[src/rtl/clk_div_prog_if.sv]
// clk_div_prog_if: control and status bundle between a clk_div_prog and its user.
interface clk_div_prog_if #(
    parameter int CNT_W = 16
);
    logic             enable;
    logic [CNT_W-1:0] div_value;
    logic             div_load;
    logic             div_ack;
    logic             div_err;
    logic             clk_out;
    logic             tick;
    logic             active;
    modport master (output enable, div_value, div_load, input div_ack, div_err, clk_out, tick, active);
    modport slave (input enable, div_value, div_load, output div_ack, div_err, clk_out, tick, active);
endinterface

[src/rtl/clk_div_prog.sv]
// clk_div_prog: runtime-programmable clock divider with load handshake and period tick.
// Define CLKDIV_EXACT_DUTY_EN for a 50% duty output on odd ratios (adds one negedge flop).
module clk_div_prog #(
    parameter int CNT_W       = 16,
    parameter int DEFAULT_DIV = 50
) (
    input logic           clk_in,
    input logic           rst_n,
    clk_div_prog_if.slave bus
);
    typedef enum logic {IDLE, RUN} state_t;
    state_t           state, state_nx;
    logic [CNT_W-1:0] cnt, cnt_nx, n_cur, n_nx, pend, pend_nx;
    logic [CNT_W:0]   half;
    logic             pend_vld, pend_vld_nx, phase, phase_nx, ack_q, err_q;
    logic             load_ok, load_bad, wrap, boundary, apply;

    always_ff @(posedge clk_in or negedge rst_n) begin
        if (!rst_n) begin
            state    <= IDLE;
            cnt      <= '0;
            n_cur    <= CNT_W'(DEFAULT_DIV);
            pend     <= '0;
            pend_vld <= 1'b0;
            phase    <= 1'b0;
            ack_q    <= 1'b0;
            err_q    <= 1'b0;
        end else begin
            state    <= state_nx;
            cnt      <= cnt_nx;
            n_cur    <= n_nx;
            pend     <= pend_nx;
            pend_vld <= pend_vld_nx;
            phase    <= phase_nx;
            ack_q    <= apply;
            err_q    <= load_bad;
        end
    end

    // A rejected load at a boundary holds any pending ratio one more period so ack and err never coincide.
    always_comb begin
        load_ok     = bus.div_load && bus.div_value >= CNT_W'(2);
        load_bad    = bus.div_load && !load_ok;
        wrap        = state == RUN && cnt == n_cur - CNT_W'(1);
        boundary    = state == IDLE || wrap;
        apply       = boundary && !load_bad && (load_ok || pend_vld);
        n_nx        = apply ? (load_ok ? bus.div_value : pend) : n_cur;
        pend_nx     = load_ok ? bus.div_value : pend;
        pend_vld_nx = apply ? 1'b0 : (pend_vld || load_ok);
        state_nx    = boundary ? (bus.enable ? RUN : IDLE) : state;
        cnt_nx      = boundary ? '0 : cnt + CNT_W'(1);
        half        = ({1'b0, n_nx} + (CNT_W+1)'(1)) >> 1;
        phase_nx    = state_nx == RUN && {1'b0, cnt_nx} < half;
    end

`ifdef CLKDIV_EXACT_DUTY_EN
    logic phase_neg;
    always_ff @(negedge clk_in or negedge rst_n) begin
        if (!rst_n) phase_neg <= 1'b0;
        else        phase_neg <= phase;
    end
`endif

    always_comb begin
        bus.tick    = wrap;
        bus.active  = state == RUN;
        bus.div_ack = ack_q;
        bus.div_err = err_q;
`ifdef CLKDIV_EXACT_DUTY_EN
        bus.clk_out = n_cur[0] ? (phase & phase_neg) : phase;
`else
        bus.clk_out = phase;
`endif
    end
endmodule
[src/flat_wrapper.sv]
// flat-port wrapper written by rule: the top's interface ports become plain ports
module clk_div_prog_flat 
#(
    parameter int CNT_W       = 16,
    parameter int DEFAULT_DIV = 50
)
  (clk_in, rst_n, bus_enable, bus_div_value, bus_div_load, bus_div_ack, bus_div_err, bus_clk_out, bus_tick, bus_active);
  clk_div_prog_if #(.CNT_W(CNT_W)) bus_i ();
  input logic clk_in;
  input logic rst_n;
  input wire logic [$bits(bus_i.enable)-1:0] bus_enable;
  input wire logic [$bits(bus_i.div_value)-1:0] bus_div_value;
  input wire logic [$bits(bus_i.div_load)-1:0] bus_div_load;
  output wire logic [$bits(bus_i.div_ack)-1:0] bus_div_ack;
  output wire logic [$bits(bus_i.div_err)-1:0] bus_div_err;
  output wire logic [$bits(bus_i.clk_out)-1:0] bus_clk_out;
  output wire logic [$bits(bus_i.tick)-1:0] bus_tick;
  output wire logic [$bits(bus_i.active)-1:0] bus_active;
  assign bus_i.enable = bus_enable;
  assign bus_i.div_value = bus_div_value;
  assign bus_i.div_load = bus_div_load;
  assign bus_div_ack = bus_i.div_ack;
  assign bus_div_err = bus_i.div_err;
  assign bus_clk_out = bus_i.clk_out;
  assign bus_tick = bus_i.tick;
  assign bus_active = bus_i.active;
  clk_div_prog #(.CNT_W(CNT_W), .DEFAULT_DIV(DEFAULT_DIV)) u_core (.clk_in(clk_in), .rst_n(rst_n), .bus(bus_i));
endmodule
[config.mk]
export PLATFORM = asap7
export DESIGN_NAME = clk_div_prog_flat
export DESIGN_NICKNAME = d
export VERILOG_FILES = /design/src/rtl/clk_div_prog_if.sv /design/src/rtl/clk_div_prog.sv /design/src/flat_wrapper.sv
export SDC_FILE = /design/constraint.sdc
export NUM_CORES = 1
export LEC_CHECK = 0
export BUFFER_PORTS_ARGS = -buffer_cell BUFx2_ASAP7_75t_R
export CAP_MARGIN = 25
export CELL_PAD_IN_SITES_DETAIL_PLACEMENT = 0
export CELL_PAD_IN_SITES_GLOBAL_PLACEMENT = 1
export CORE_MARGIN = 1.2
export CORE_UTILIZATION = 50
export CORNER = BC
export DETAILED_ROUTE_END_ITERATION = 16
export MAX_ROUTING_LAYER = M5
export PLACE_DENSITY = 0.91
export SYNTH_ARGS = -nofsm -noshare
export SYNTH_HDL_FRONTEND = slang
export SYNTH_SLANG_ARGS = --single-unit
[constraint.sdc]
# times in ps, capacitances in fF
create_clock -name clk_in -period 550 [get_ports clk_in]
set_input_delay 55 -clock clk_in [delete_from_list [all_inputs] [get_ports clk_in]]
set_output_delay 55 -clock clk_in [all_outputs]
set_load 1 [all_outputs]
==> results.ini, run 1 <==
[outcome]
status = finished, final reports clean

[placed_design]
port_buffers = 24
place_congestion = 0.7313
dp_hpwl_um = 982
placed_cells = 574

[setup_path]
crit_type = flop to flop
worstRegToRegCells = 14
critical_path.startpoint_type = flop
cp-startpoint = u_core.n_cur[5]
max_stage_delay_ps = 65
ff2ff_setup_slack_ps = 31
critical_path_peak_fanout = 19
slowest_stage = DFFASRHQNx1
worstSetupEndpointType = flop
crit_arrival_ps = 554
cp_cell_sequence = AND5x1 -> AND5x1 -> XNOR2x2 -> OR5x1 -> OR3x2 -> OA21x2 -> INVx4 -> AO21x1 -> AND4x1 -> AND2x4 -> XNOR2x2 -> AO211x2 -> AND4x1 -> AO22x2
r2r_start = u_core.n_cur[5]
r2r_end = u_core.bus.clk_out
critPathRequiredTime_ps = 584

[cts]
cts_root_buf = BUFx4
cts_hold_buf = 0
clk_path_buf_depth = 2
cts_sinks = 53
cts.repair.resized = 0
insertion_delay_ps = 46
clk_pin_slew_worst_paths_ps = 23
tritoncts = done
cts_made_buffers = 5
cts_setup_buffers = 0
htreeDepth = 2

[pwr]
switching_power_uw = 94.55
internal_power_uw = 173.9
power_density_nw_per_um2 = 4086
seqPwrFrac_pct = 45.8
irDropWorstVdd_uv = 2139
power_uw = 268.5
power_frac_clock_pct = 29.5
combinationalPowerShare_pct = 24.6
p_leak_nw = 35.74
swShare_pct = 35.22

[sta]
tns_ps = 0
slew_viol_final = 0
finalHoldViolations = 0
slew_headroom_pct = 38.39
finalCriticalPeriod_ps = 519.1
final-setup-viol-count = 0
period_share_pct = 94.38
timing.fmax_ghz = 1.926
worst_pin_slew_ps = 197.1
clock_skew_ps = 4.368
rsz0062_at_grt = false

[layout]
seq_area_um2 = 20.09
area_growth_pct = 8.420
drive_above_1_share_pct = 31.08
fillers = 601
fin_nets = 521
stdcell_count = 582
diodes = 0
multiInputGateArea_um2 = 35.79
final_cell_mix = DFFASRHQNx1 (53), TIEHIx1 (53), INVx1 (47)

[die]
row_count = 40
top_level_ports = 25
die_x_um = 13.41
die_y_um = 13.41
dieArea_um2 = 179.8
initial_core_util_pct = 51.19
core_area_um2 = 118.4

[routing]
route.m3.wl_um = 628
drt-m2-wl_um = 466
drt_first_pass_iters = 4
wl_mm = 1.230
wl_per_cell_um = 2.113
remaining_drc_errors = 0
drtAntennaViolNets = 0
viasPerCell = 7.430
drtIter0Drc = 101
vias = 4324
wl_m4_um = 106

[worst_hold_path]
whs_endpoint = u_core.bus.active
hold_path.class = input pin to flop
min_from = bus_enable
whs_path_depth = 3

[synthesis]
yosysUniqueCellTypes = 45
ys_ff_latch = 53
synthCells = 442
synth-async-reset-ratio_pct = 100.0
syn_area_per_cell_um2 = 0.1371
ys_seq_area_share_pct = 33.15
syn_area_um2 = 60.61
yosysWarningCount = 1
yosys_most_used_dff = DFFASRHQNx1

[global_routing]
m3_usage_pct = 17.60
top_usage_layer = M2
grtUsagem2_pct = 19.80
grt_pass1_wl_mm = 1.952
track_usage_pct = 10.89
grt_max_degree = 54
grt_pass1_vias = 3848
grt_remaining_overflow = 0
grtUsagem4_pct = 1.458

[run]
drv_cap = 0

-- cell type report --
class / instances / area share, %
tap: 80 / 3.550
sequential: 53 / 30.57
clock inverter: 3 / 0.7766
multi-input combinational: 313 / 54.47
clock buffer: 5 / 0.7766
tie: 53 / 3.528
inverter: 49 / 3.395
timing repair buffer: 26 / 2.929
-- flip-flops by register name, indices dropped and copies added, names as in the netlist --
name                flops
u_core.bus.active       1
u_core.bus.clk_out      1
u_core.bus.div_ack      1
u_core.bus.div_err      1
u_core.cnt             16
u_core.n_cur           16
u_core.pend            16
u_core.pend_vld         1
-- worst max-delay path: cells and delay by family (launching register included) --
| family | cells | cell delay (ps) |
|---|---|---|
| buffers and inverters | 1 | 29 |
| flip-flops | 1 | 65 |
| AO/OA/AOI/OAI | 4 | 103 |
| AND/OR/NAND/NOR | 7 | 252 |
| XOR/XNOR | 2 | 48 |
-- how the worst max path moves through the flow --
| stage | endpoint | slack (ps) |
|---|---|---|
| finish | u_core.bus.clk_out | 31 |
| CTS | u_core.bus.clk_out | 38 |
| global placement | u_core.bus.clk_out | 46 |
| global route | u_core.bus.clk_out | 25 |
| detailed placement | u_core.bus.clk_out | 42 |
| floorplan | u_core.bus.clk_out | 107 |
-- power groups by stage --
stage / logic, mW / clock network (mW) / registers [mW]
after floorplan: 0.0569 / 0 / 0.125
after detailed placement: 0.0655 / 0 / 0.126
after global placement: 0.0652 / 0 / 0.126
final: 0.0662 / 0.0793 / 0.123
after global routing: 0.0688 / 0.0838 / 0.123
after CTS: 0.0657 / 0.0805 / 0.123
-- kinds of logic (layout without fill, tap and decap cells) --
kind of cell / count (synthesis) / in the layout / synth area share (%)
xor+xnor: 42 / 42 / 11.21
buf+inv: 75 / 83 / 7.722
simple gates: 168 / 168 / 26.24
compound gates: 101 / 101 / 21.17
fa+ha+maj: 2 / 2 / 0.4330
other cells: 1 / 53 / 0.07217
flops: 53 / 53 / 33.15
-- stage by stage --
stage	worst slack (ps)	utilization (%)	instance area [um2]	hold WS (ps)
global route	24.57	55.50	65.71	20.32
finish	30.89	55.50	65.71	21.58
global placement	45.96	54.64	64.69	40.33
CTS	38.08	55.50	65.71	21.32
floorplan	107.4	-	62.88	29.21
detailed placement	41.70	54.64	64.69	40.39
-- metal layers --
metal | part of all wire [%] | up-vias
M4 | 8.6 | 35
M1 | - | 1583
M2 | 38 | 2415
M5 | 2.4 | 0
M7 | 0 | -
M6 | 0 | 0
M3 | 51 | 291
-- cell usage after synthesis, types with 3 or more instances --
cell type,number,area (um2)
AND3x1,15,1.312
OR3x1,18,1.575
AO22x1,3,0.3937
AND2x2,12,1.050
XNOR2x1,3,0.5249
INVx1,47,2.056
BUFx2,18,1.312
AO21x1,25,2.187
AOI21x1,9,1.050
OR4x1,12,1.225
AND4x1,12,1.225
AO221x1,5,0.7290
OR2x2,15,1.312
AND5x1,4,0.4666
XOR2x2,11,1.764
AO211x2,8,1.866
AO31x2,5,1.166
OA211x2,13,1.516
OR5x1,7,0.8165
XNOR2x2,27,4.330
OAI21x1,4,0.4666
NAND3x1,4,0.6415
NOR2x1,20,1.750
OA21x2,19,1.939
BUFx6f,4,0.5832
OA22x2,4,0.5832
DFFASRHQNx1,53,20.09
NAND2x1,44,3.849
No activity file was read; power rests on OpenSTA's default activity.
==> run 2: changes to the inputs <==
--- a/config.mk
+++ b/config.mk
@@ -8,9 +8,9 @@
 export BUFFER_PORTS_ARGS = -buffer_cell BUFx2_ASAP7_75t_R
 export CAP_MARGIN = 25
 export CELL_PAD_IN_SITES_DETAIL_PLACEMENT = 0
-export CELL_PAD_IN_SITES_GLOBAL_PLACEMENT = 1
+export CELL_PAD_IN_SITES_GLOBAL_PLACEMENT = 2
 export CORE_MARGIN = 1.2
-export CORE_UTILIZATION = 50
+export CORE_UTILIZATION = 42
 export CORNER = BC
 export DETAILED_ROUTE_END_ITERATION = 16
 export MAX_ROUTING_LAYER = M5
==> run 2 against run 1 <==
Against the previous run: critical path depth is the same; count of clock-buffer cells in the layout increased by 1; register-to-register slack improved by 14 ps; clock skew is 0.43 ps lower; core utilization fell by 7.8 points; non-clock buffer count rose by 1; critical endpoint unchanged; final cell count up 1.2%; first-iteration DRC count rose by 8.9%; highest routed layer unchanged; largest cell class unchanged.
==> results.ini, run 2 (synthesis results as in run 1) <==
[cts]
cts_made_buffers = 5  ; unchanged
cts.repair.resized = 0  ; unchanged
cts_setup_buffers = 0  ; unchanged
htreeDepth = 2  ; unchanged
clk_pin_slew_worst_paths_ps = 24  ; about the same
insertion_delay_ps = 47  ; about the same
tritoncts = done
cts_hold_buf = 0  ; unchanged
cts_root_buf = BUFx4
clk_path_buf_depth = 2  ; unchanged
cts_sinks = 53  ; unchanged

[routing]
drtIter0Drc = 110  ; +8.9%
remaining_drc_errors = 0  ; unchanged
drt_first_pass_iters = 4  ; unchanged
drt-m2-wl_um = 523  ; +12%
viasPerCell = 7.216  ; -2.9%
wl_mm = 1.291  ; +5.0%
wl_per_cell_um = 2.192  ; +3.7%
wl_m4_um = 77  ; -27%
vias = 4250  ; -1.7%
route.m3.wl_um = 650  ; +3.5%
drtAntennaViolNets = 0  ; unchanged

[sta]
worst_pin_slew_ps = 197.8  ; +0.6133 ps
rsz0062_at_grt = false
finalHoldViolations = 0  ; unchanged
timing.fmax_ghz = 1.982  ; +2.9%
slew_viol_final = 0  ; unchanged
slew_headroom_pct = 38.20  ; -0.19 points
finalCriticalPeriod_ps = 504.6  ; -14.48 ps
final-setup-viol-count = 0  ; unchanged
tns_ps = 0  ; unchanged
whs_ps = 22.12  ; +0.5410 ps
setup_ws_ps = 45.37  ; +14.48 ps
clock_skew_ps = 3.936  ; -0.4320 ps
period_share_pct = 91.75  ; -2.6 points

[outcome]
status = finished, final reports clean

[placed_design]
placed_cells = 581  ; +1.2%
pre_cts_slack_ps = 54.53  ; +12.84 ps
dp_hpwl_mm = 1.019  ; +3.8%
place_area_um2 = 64.95  ; +0.41%
place_congestion = 0.6418  ; -12%
port_buffers = 24  ; unchanged

[layout]
top_regs = u_core.cnt: 16 flops, u_core.n_cur: 16 flops, u_core.pend: 16 flops
final_area_um2 = 66.09  ; +0.58%
final_cell_mix = DFFASRHQNx1 (53), TIEHIx1 (53), INVx1 (47)
finish.utilization_pct = 47.70  ; -7.8 points
area_growth_pct = 9.045
stdcell_count = 589  ; +1.2%
drive_above_1_share_pct = 31.21  ; +0.14 points
diodes = 0  ; unchanged
fin_nets = 522  ; +0.19%

[global_routing]
grt_pass1_wl_mm = 1.998  ; +2.4%
grt_remaining_overflow = 0  ; unchanged
track_usage_pct = 9.821  ; -1.1 points
grt_max_degree = 54  ; unchanged
grt_pass1_vias = 3804  ; -1.1%

[setup_path]
critPathRequiredTime_ps = 583  ; about the same
worstSetupEndpointType = flop
crit_type = flop to flop
r2r_end = u_core.bus.clk_out
crit_arrival_ps = 538  ; -16 ps
critical_path_peak_fanout = 16  ; -3
worstRegToRegCells = 14  ; unchanged
r2r_start = u_core.n_cur[0]
critical_path.startpoint_type = flop
ff2ff_setup_slack_ps = 45  ; +14 ps

[pwr]
irDropWorstVdd_uv = 1866  ; -13%
power_density_nw_per_um2 = 4211  ; +3.1%
power_uw = 278.3  ; +3.7%
p_leak_nw = 35.97  ; +0.66%

[worst_hold_path]
whs_path_depth = 2  ; -1
whs_endpoint = u_core.bus.div_err
min_from = bus_div_load
hold_path.class = input pin to flop

[die]
core_area_um2 = 138.6  ; +17%
row_count = 43  ; +7.5%
top_level_ports = 25  ; unchanged
die_y_um = 14.41  ; +7.5%
dieArea_um2 = 207.7  ; +16%
die_x_um = 14.41  ; +7.5%
initial_core_util_pct = 43.74  ; -7.5 points

[run]
drv_cap = 0  ; unchanged

## run 2: layer usage
layer | GRT usage [%] | part of all wire (%) | vias up
M5 | 2.224 | 3.0 | 0
M7 | - | 0 | -
M1 | - | - | 1587
M2 | 17.58 | 41 | 2414
M3 | 15.52 | 50 | 220
M6 | - | 0 | 0
M4 | 1.207 | 6.0 | 29
## run 2: how the worst max path moves through the flow
stage / startpoint / end / cells after the start / slack [ps]
after floorplan: u_core.n_cur[0] / u_core.bus.clk_out / 17 / 107
after global placement: u_core.n_cur[5] / u_core.bus.clk_out / 14 / 59
after detailed placement: u_core.n_cur[0] / u_core.bus.clk_out / 14 / 55
after CTS: u_core.n_cur[0] / u_core.bus.clk_out / 14 / 52
after global routing: u_core.n_cur[5] / u_core.bus.clk_out / 14 / 39
final: u_core.n_cur[0] / u_core.bus.clk_out / 14 / 45
## run 2: cell type report
class	count	area, um2
fillers	731	72.46
multi-input cells	313	35.79
flip-flops and latches	53	20.09
well taps	86	2.508
tie cells	53	2.318
inverters	49	2.231
repair buffers	27	2.012
clock buffers	6	0.7436
clock inverters	2	0.3937
## run 2: power by group
group | leakage (nW) | internal, mW | switching, mW
Combinational | 29.0 | 0.0297 | 0.0361
Sequential | 6.25 | 0.117 | 0.00577
Clock | 0.752 | 0.0372 | 0.0521
## run 2: worst max-delay path: stages, from the launching register on
cell	delay [ps]
DFFASRHQNx1	65
AND5x1	43
AND5x1	33
XNOR2x2	26
OR5x1	39
OR3x2	37
OA21x2	40
INVx4	20
AO21x1	26
AND4x1	56
AND2x4	22
XNOR2x2	21
MAJx2	18
AND4x1	21
AO22x2	17
==> run 3: changes to the inputs <==
--- a/config.mk
+++ b/config.mk
@@ -9,7 +9,7 @@
 export CAP_MARGIN = 25
 export CELL_PAD_IN_SITES_DETAIL_PLACEMENT = 0
 export CELL_PAD_IN_SITES_GLOBAL_PLACEMENT = 2
-export CORE_MARGIN = 1.2
+export CORE_MARGIN = 1
 export CORE_UTILIZATION = 42
 export CORNER = BC
 export DETAILED_ROUTE_END_ITERATION = 16
==> run 3 against run 2 <==
Against the previous run: core utilization is 1.0 points lower; register-to-register slack about the same; clock skew about the same; die area down 5.5%; combinational power is 0.9% higher; sequential cell count is the same; first-iteration DRC count grew 6.4%; routed wire length rose by 0.15%.
==> results.ini, run 3 (synthesis results as in run 1) <==
[outcome]
status = finished, final reports clean

[cts]
insertion_delay_ps = 47  ; about the same
cts.repair.resized = 0  ; unchanged
cts_root_buf = BUFx4
clk_path_buf_depth = 2  ; unchanged
cts_setup_buffers = 0  ; unchanged
htreeDepth = 2  ; unchanged
cts_sinks = 53  ; unchanged
cts_hold_buf = 0  ; unchanged
clk_pin_slew_worst_paths_ps = 25  ; about the same
cts_made_buffers = 5  ; unchanged
tritoncts = done

[global_routing]
grt_pass1_wl_mm = 2.008  ; +0.50%
grt_remaining_overflow = 0  ; unchanged
grt_max_degree = 54  ; unchanged
grt_pass1_vias = 3856  ; +1.4%
track_usage_pct = 10.70  ; +0.88 points

[worst_hold_path]
min_from = bus_enable
whs_endpoint = u_core.bus.active
hold_path.class = input pin to flop
whs_path_depth = 3  ; +1

[sta]
finalCriticalPeriod_ps = 506.0  ; +1.420 ps
period_share_pct = 92.01  ; +0.26 points
finalHoldViolations = 0  ; unchanged
rsz0062_at_grt = false
clock_skew_ps = 3.897  ; -0.03877 ps
slew_viol_final = 0  ; unchanged
final-setup-viol-count = 0  ; unchanged
slew_headroom_pct = 34.66  ; -3.5 points
tns_ps = 0  ; unchanged
setup_ws_ps = 43.95  ; -1.420 ps
worst_pin_slew_ps = 209.1  ; +11.33 ps
timing.fmax_ghz = 1.976  ; -0.28%

[layout]
stdcell_count = 592  ; +0.51%
area_growth_pct = 9.165
fin_nets = 523  ; +0.19%
drive_above_1_share_pct = 31.35  ; +0.14 points
diodes = 0  ; unchanged
fillers = 761  ; +4.1%
final_cell_mix = DFFASRHQNx1 (53), TIEHIx1 (53), INVx1 (47)
top_regs = u_core.cnt: 16 flops, u_core.n_cur: 16 flops, u_core.pend: 16 flops
finish.utilization_pct = 46.67  ; -1.0 points

[setup_path]
crit_type = flop to flop
worstSetupEndpointType = flop
critical_path_peak_fanout = 16  ; unchanged
cp-startpoint = u_core.n_cur[0]
ff2ff_setup_slack_ps = 44  ; about the same
crit_arrival_ps = 541  ; +3 ps
critical_path.startpoint_type = flop
r2r_start = u_core.n_cur[0]
r2r_end = u_core.bus.clk_out
critPathRequiredTime_ps = 585  ; +2 ps
worstRegToRegCells = 14  ; unchanged

[routing]
drt-m2-wl_um = 524  ; +0.19%
vias = 4234  ; -0.38%
highest_layer = M5
drt_first_pass_iters = 4  ; unchanged
wl_mm = 1.293  ; +0.15%
route.m3.wl_um = 631  ; -2.9%
wl_per_cell_um = 2.184  ; -0.35%
wl_m4_um = 103  ; +34%
remaining_drc_errors = 0  ; unchanged
drtAntennaViolNets = 0  ; unchanged
viasPerCell = 7.152  ; -0.88%
drtIter0Drc = 117  ; +6.4%

[pwr]
irDropWorstVdd_uv = 1486  ; -20%
power_density_nw_per_um2 = 4124  ; -2.1%
p_leak_nw = 35.95  ; about the same

[die]
die_y_um = 14.01  ; -2.8%
row_count = 44  ; +2.3%
core_area_um2 = 141.8  ; +2.3%
top_level_ports = 25  ; unchanged
dieArea_um2 = 196.3  ; -5.5%
die_x_um = 14.01  ; -2.8%
initial_core_util_pct = 42.75  ; -0.99 points

[placed_design]
port_buffers = 24  ; unchanged
placed_cells = 584  ; +0.52%
dp_hpwl_mm = 1.033  ; +1.4%
place_congestion = 0.6771  ; +5.5%
pre_cts_slack_ps = 54.68  ; +0.1485 ps

[run]
drv_cap = 0  ; unchanged

-- run 3: cell count changes in the layout (fill, tap and decap cells not counted) --
cell / delta
CKINVDCx6p67: +1
BUFx3: +1
INVx3: -1
BUFx12: -1
CKINVDCx5p33: -1
INVx5: +2
-- run 3: where the power goes --
| part | total [mW] | internal [mW] | switching, mW |
|---|---|---|---|
| clock | 0.0832 | 0.0276 | 0.0556 |
| combinational | 0.0665 | 0.0299 | 0.0365 |
| sequential | 0.123 | 0.117 | 0.00573 |
| total | 0.273 | 0.175 | 0.0979 |
-- run 3: area by class of cell --
class                   count  area (um2)  share of cell area (%)
clock buffers               5      0.5103                  0.7713
clock inverters             3      0.5540                  0.8374
inverters                  49       2.231                   3.372
multi-input cells         313       35.79                   54.10
flip-flops and latches     53       20.09                   30.37
well taps                  88       2.566                   3.878
tie cells                  53       2.318                   3.504
repair buffers             28       2.100                   3.173
-- run 3: worst max-delay path by stage --
stage	end	slack [ps]	cells past startpoint
3_3_place_gp	u_core.bus.clk_out	57	15
5_1_grt	u_core.bus.clk_out	35	14
3_5_place_dp	u_core.bus.clk_out	55	14
2_1_floorplan	u_core.bus.clk_out	107	17
6_report	u_core.bus.clk_out	44	14
4_1_cts	u_core.bus.clk_out	51	15
-- run 3: worst max-delay path, stage by stage (launching register included) --
cell	delay, ps
DFFASRHQNx1	66
AND5x1	42
AND5x1	33
XNOR2x2	26
OR5x1	39
OR3x2	36
OA21x2	39
INVx4	23
AO21x1	25
AND4x1	54
AND2x4	22
XNOR2x2	21
MAJx2	18
AND4x1	22
AO22x2	17
-- run 3: metrics by stage --
step / power, mW / cell area (um2) / hold slack (ps)
detailed placement: 0.1926 / 65.10 / 40.70
floorplan: 0.1815 / 62.88 / 29.21
global route: 0.2820 / 66.16 / 19.17
global placement: 0.1924 / 65.10 / 40.92
finish: 0.2728 / 66.16 / 20.33
CTS: 0.2743 / 66.16 / 19.20
-- run 3: layer usage --
layer	up-vias	GRT usage [%]
M1	1587	-
M2	2378	19.76
M3	234	16.49
M4	35	1.952
M5	0	1.740
M6	0	-
M7	-	-
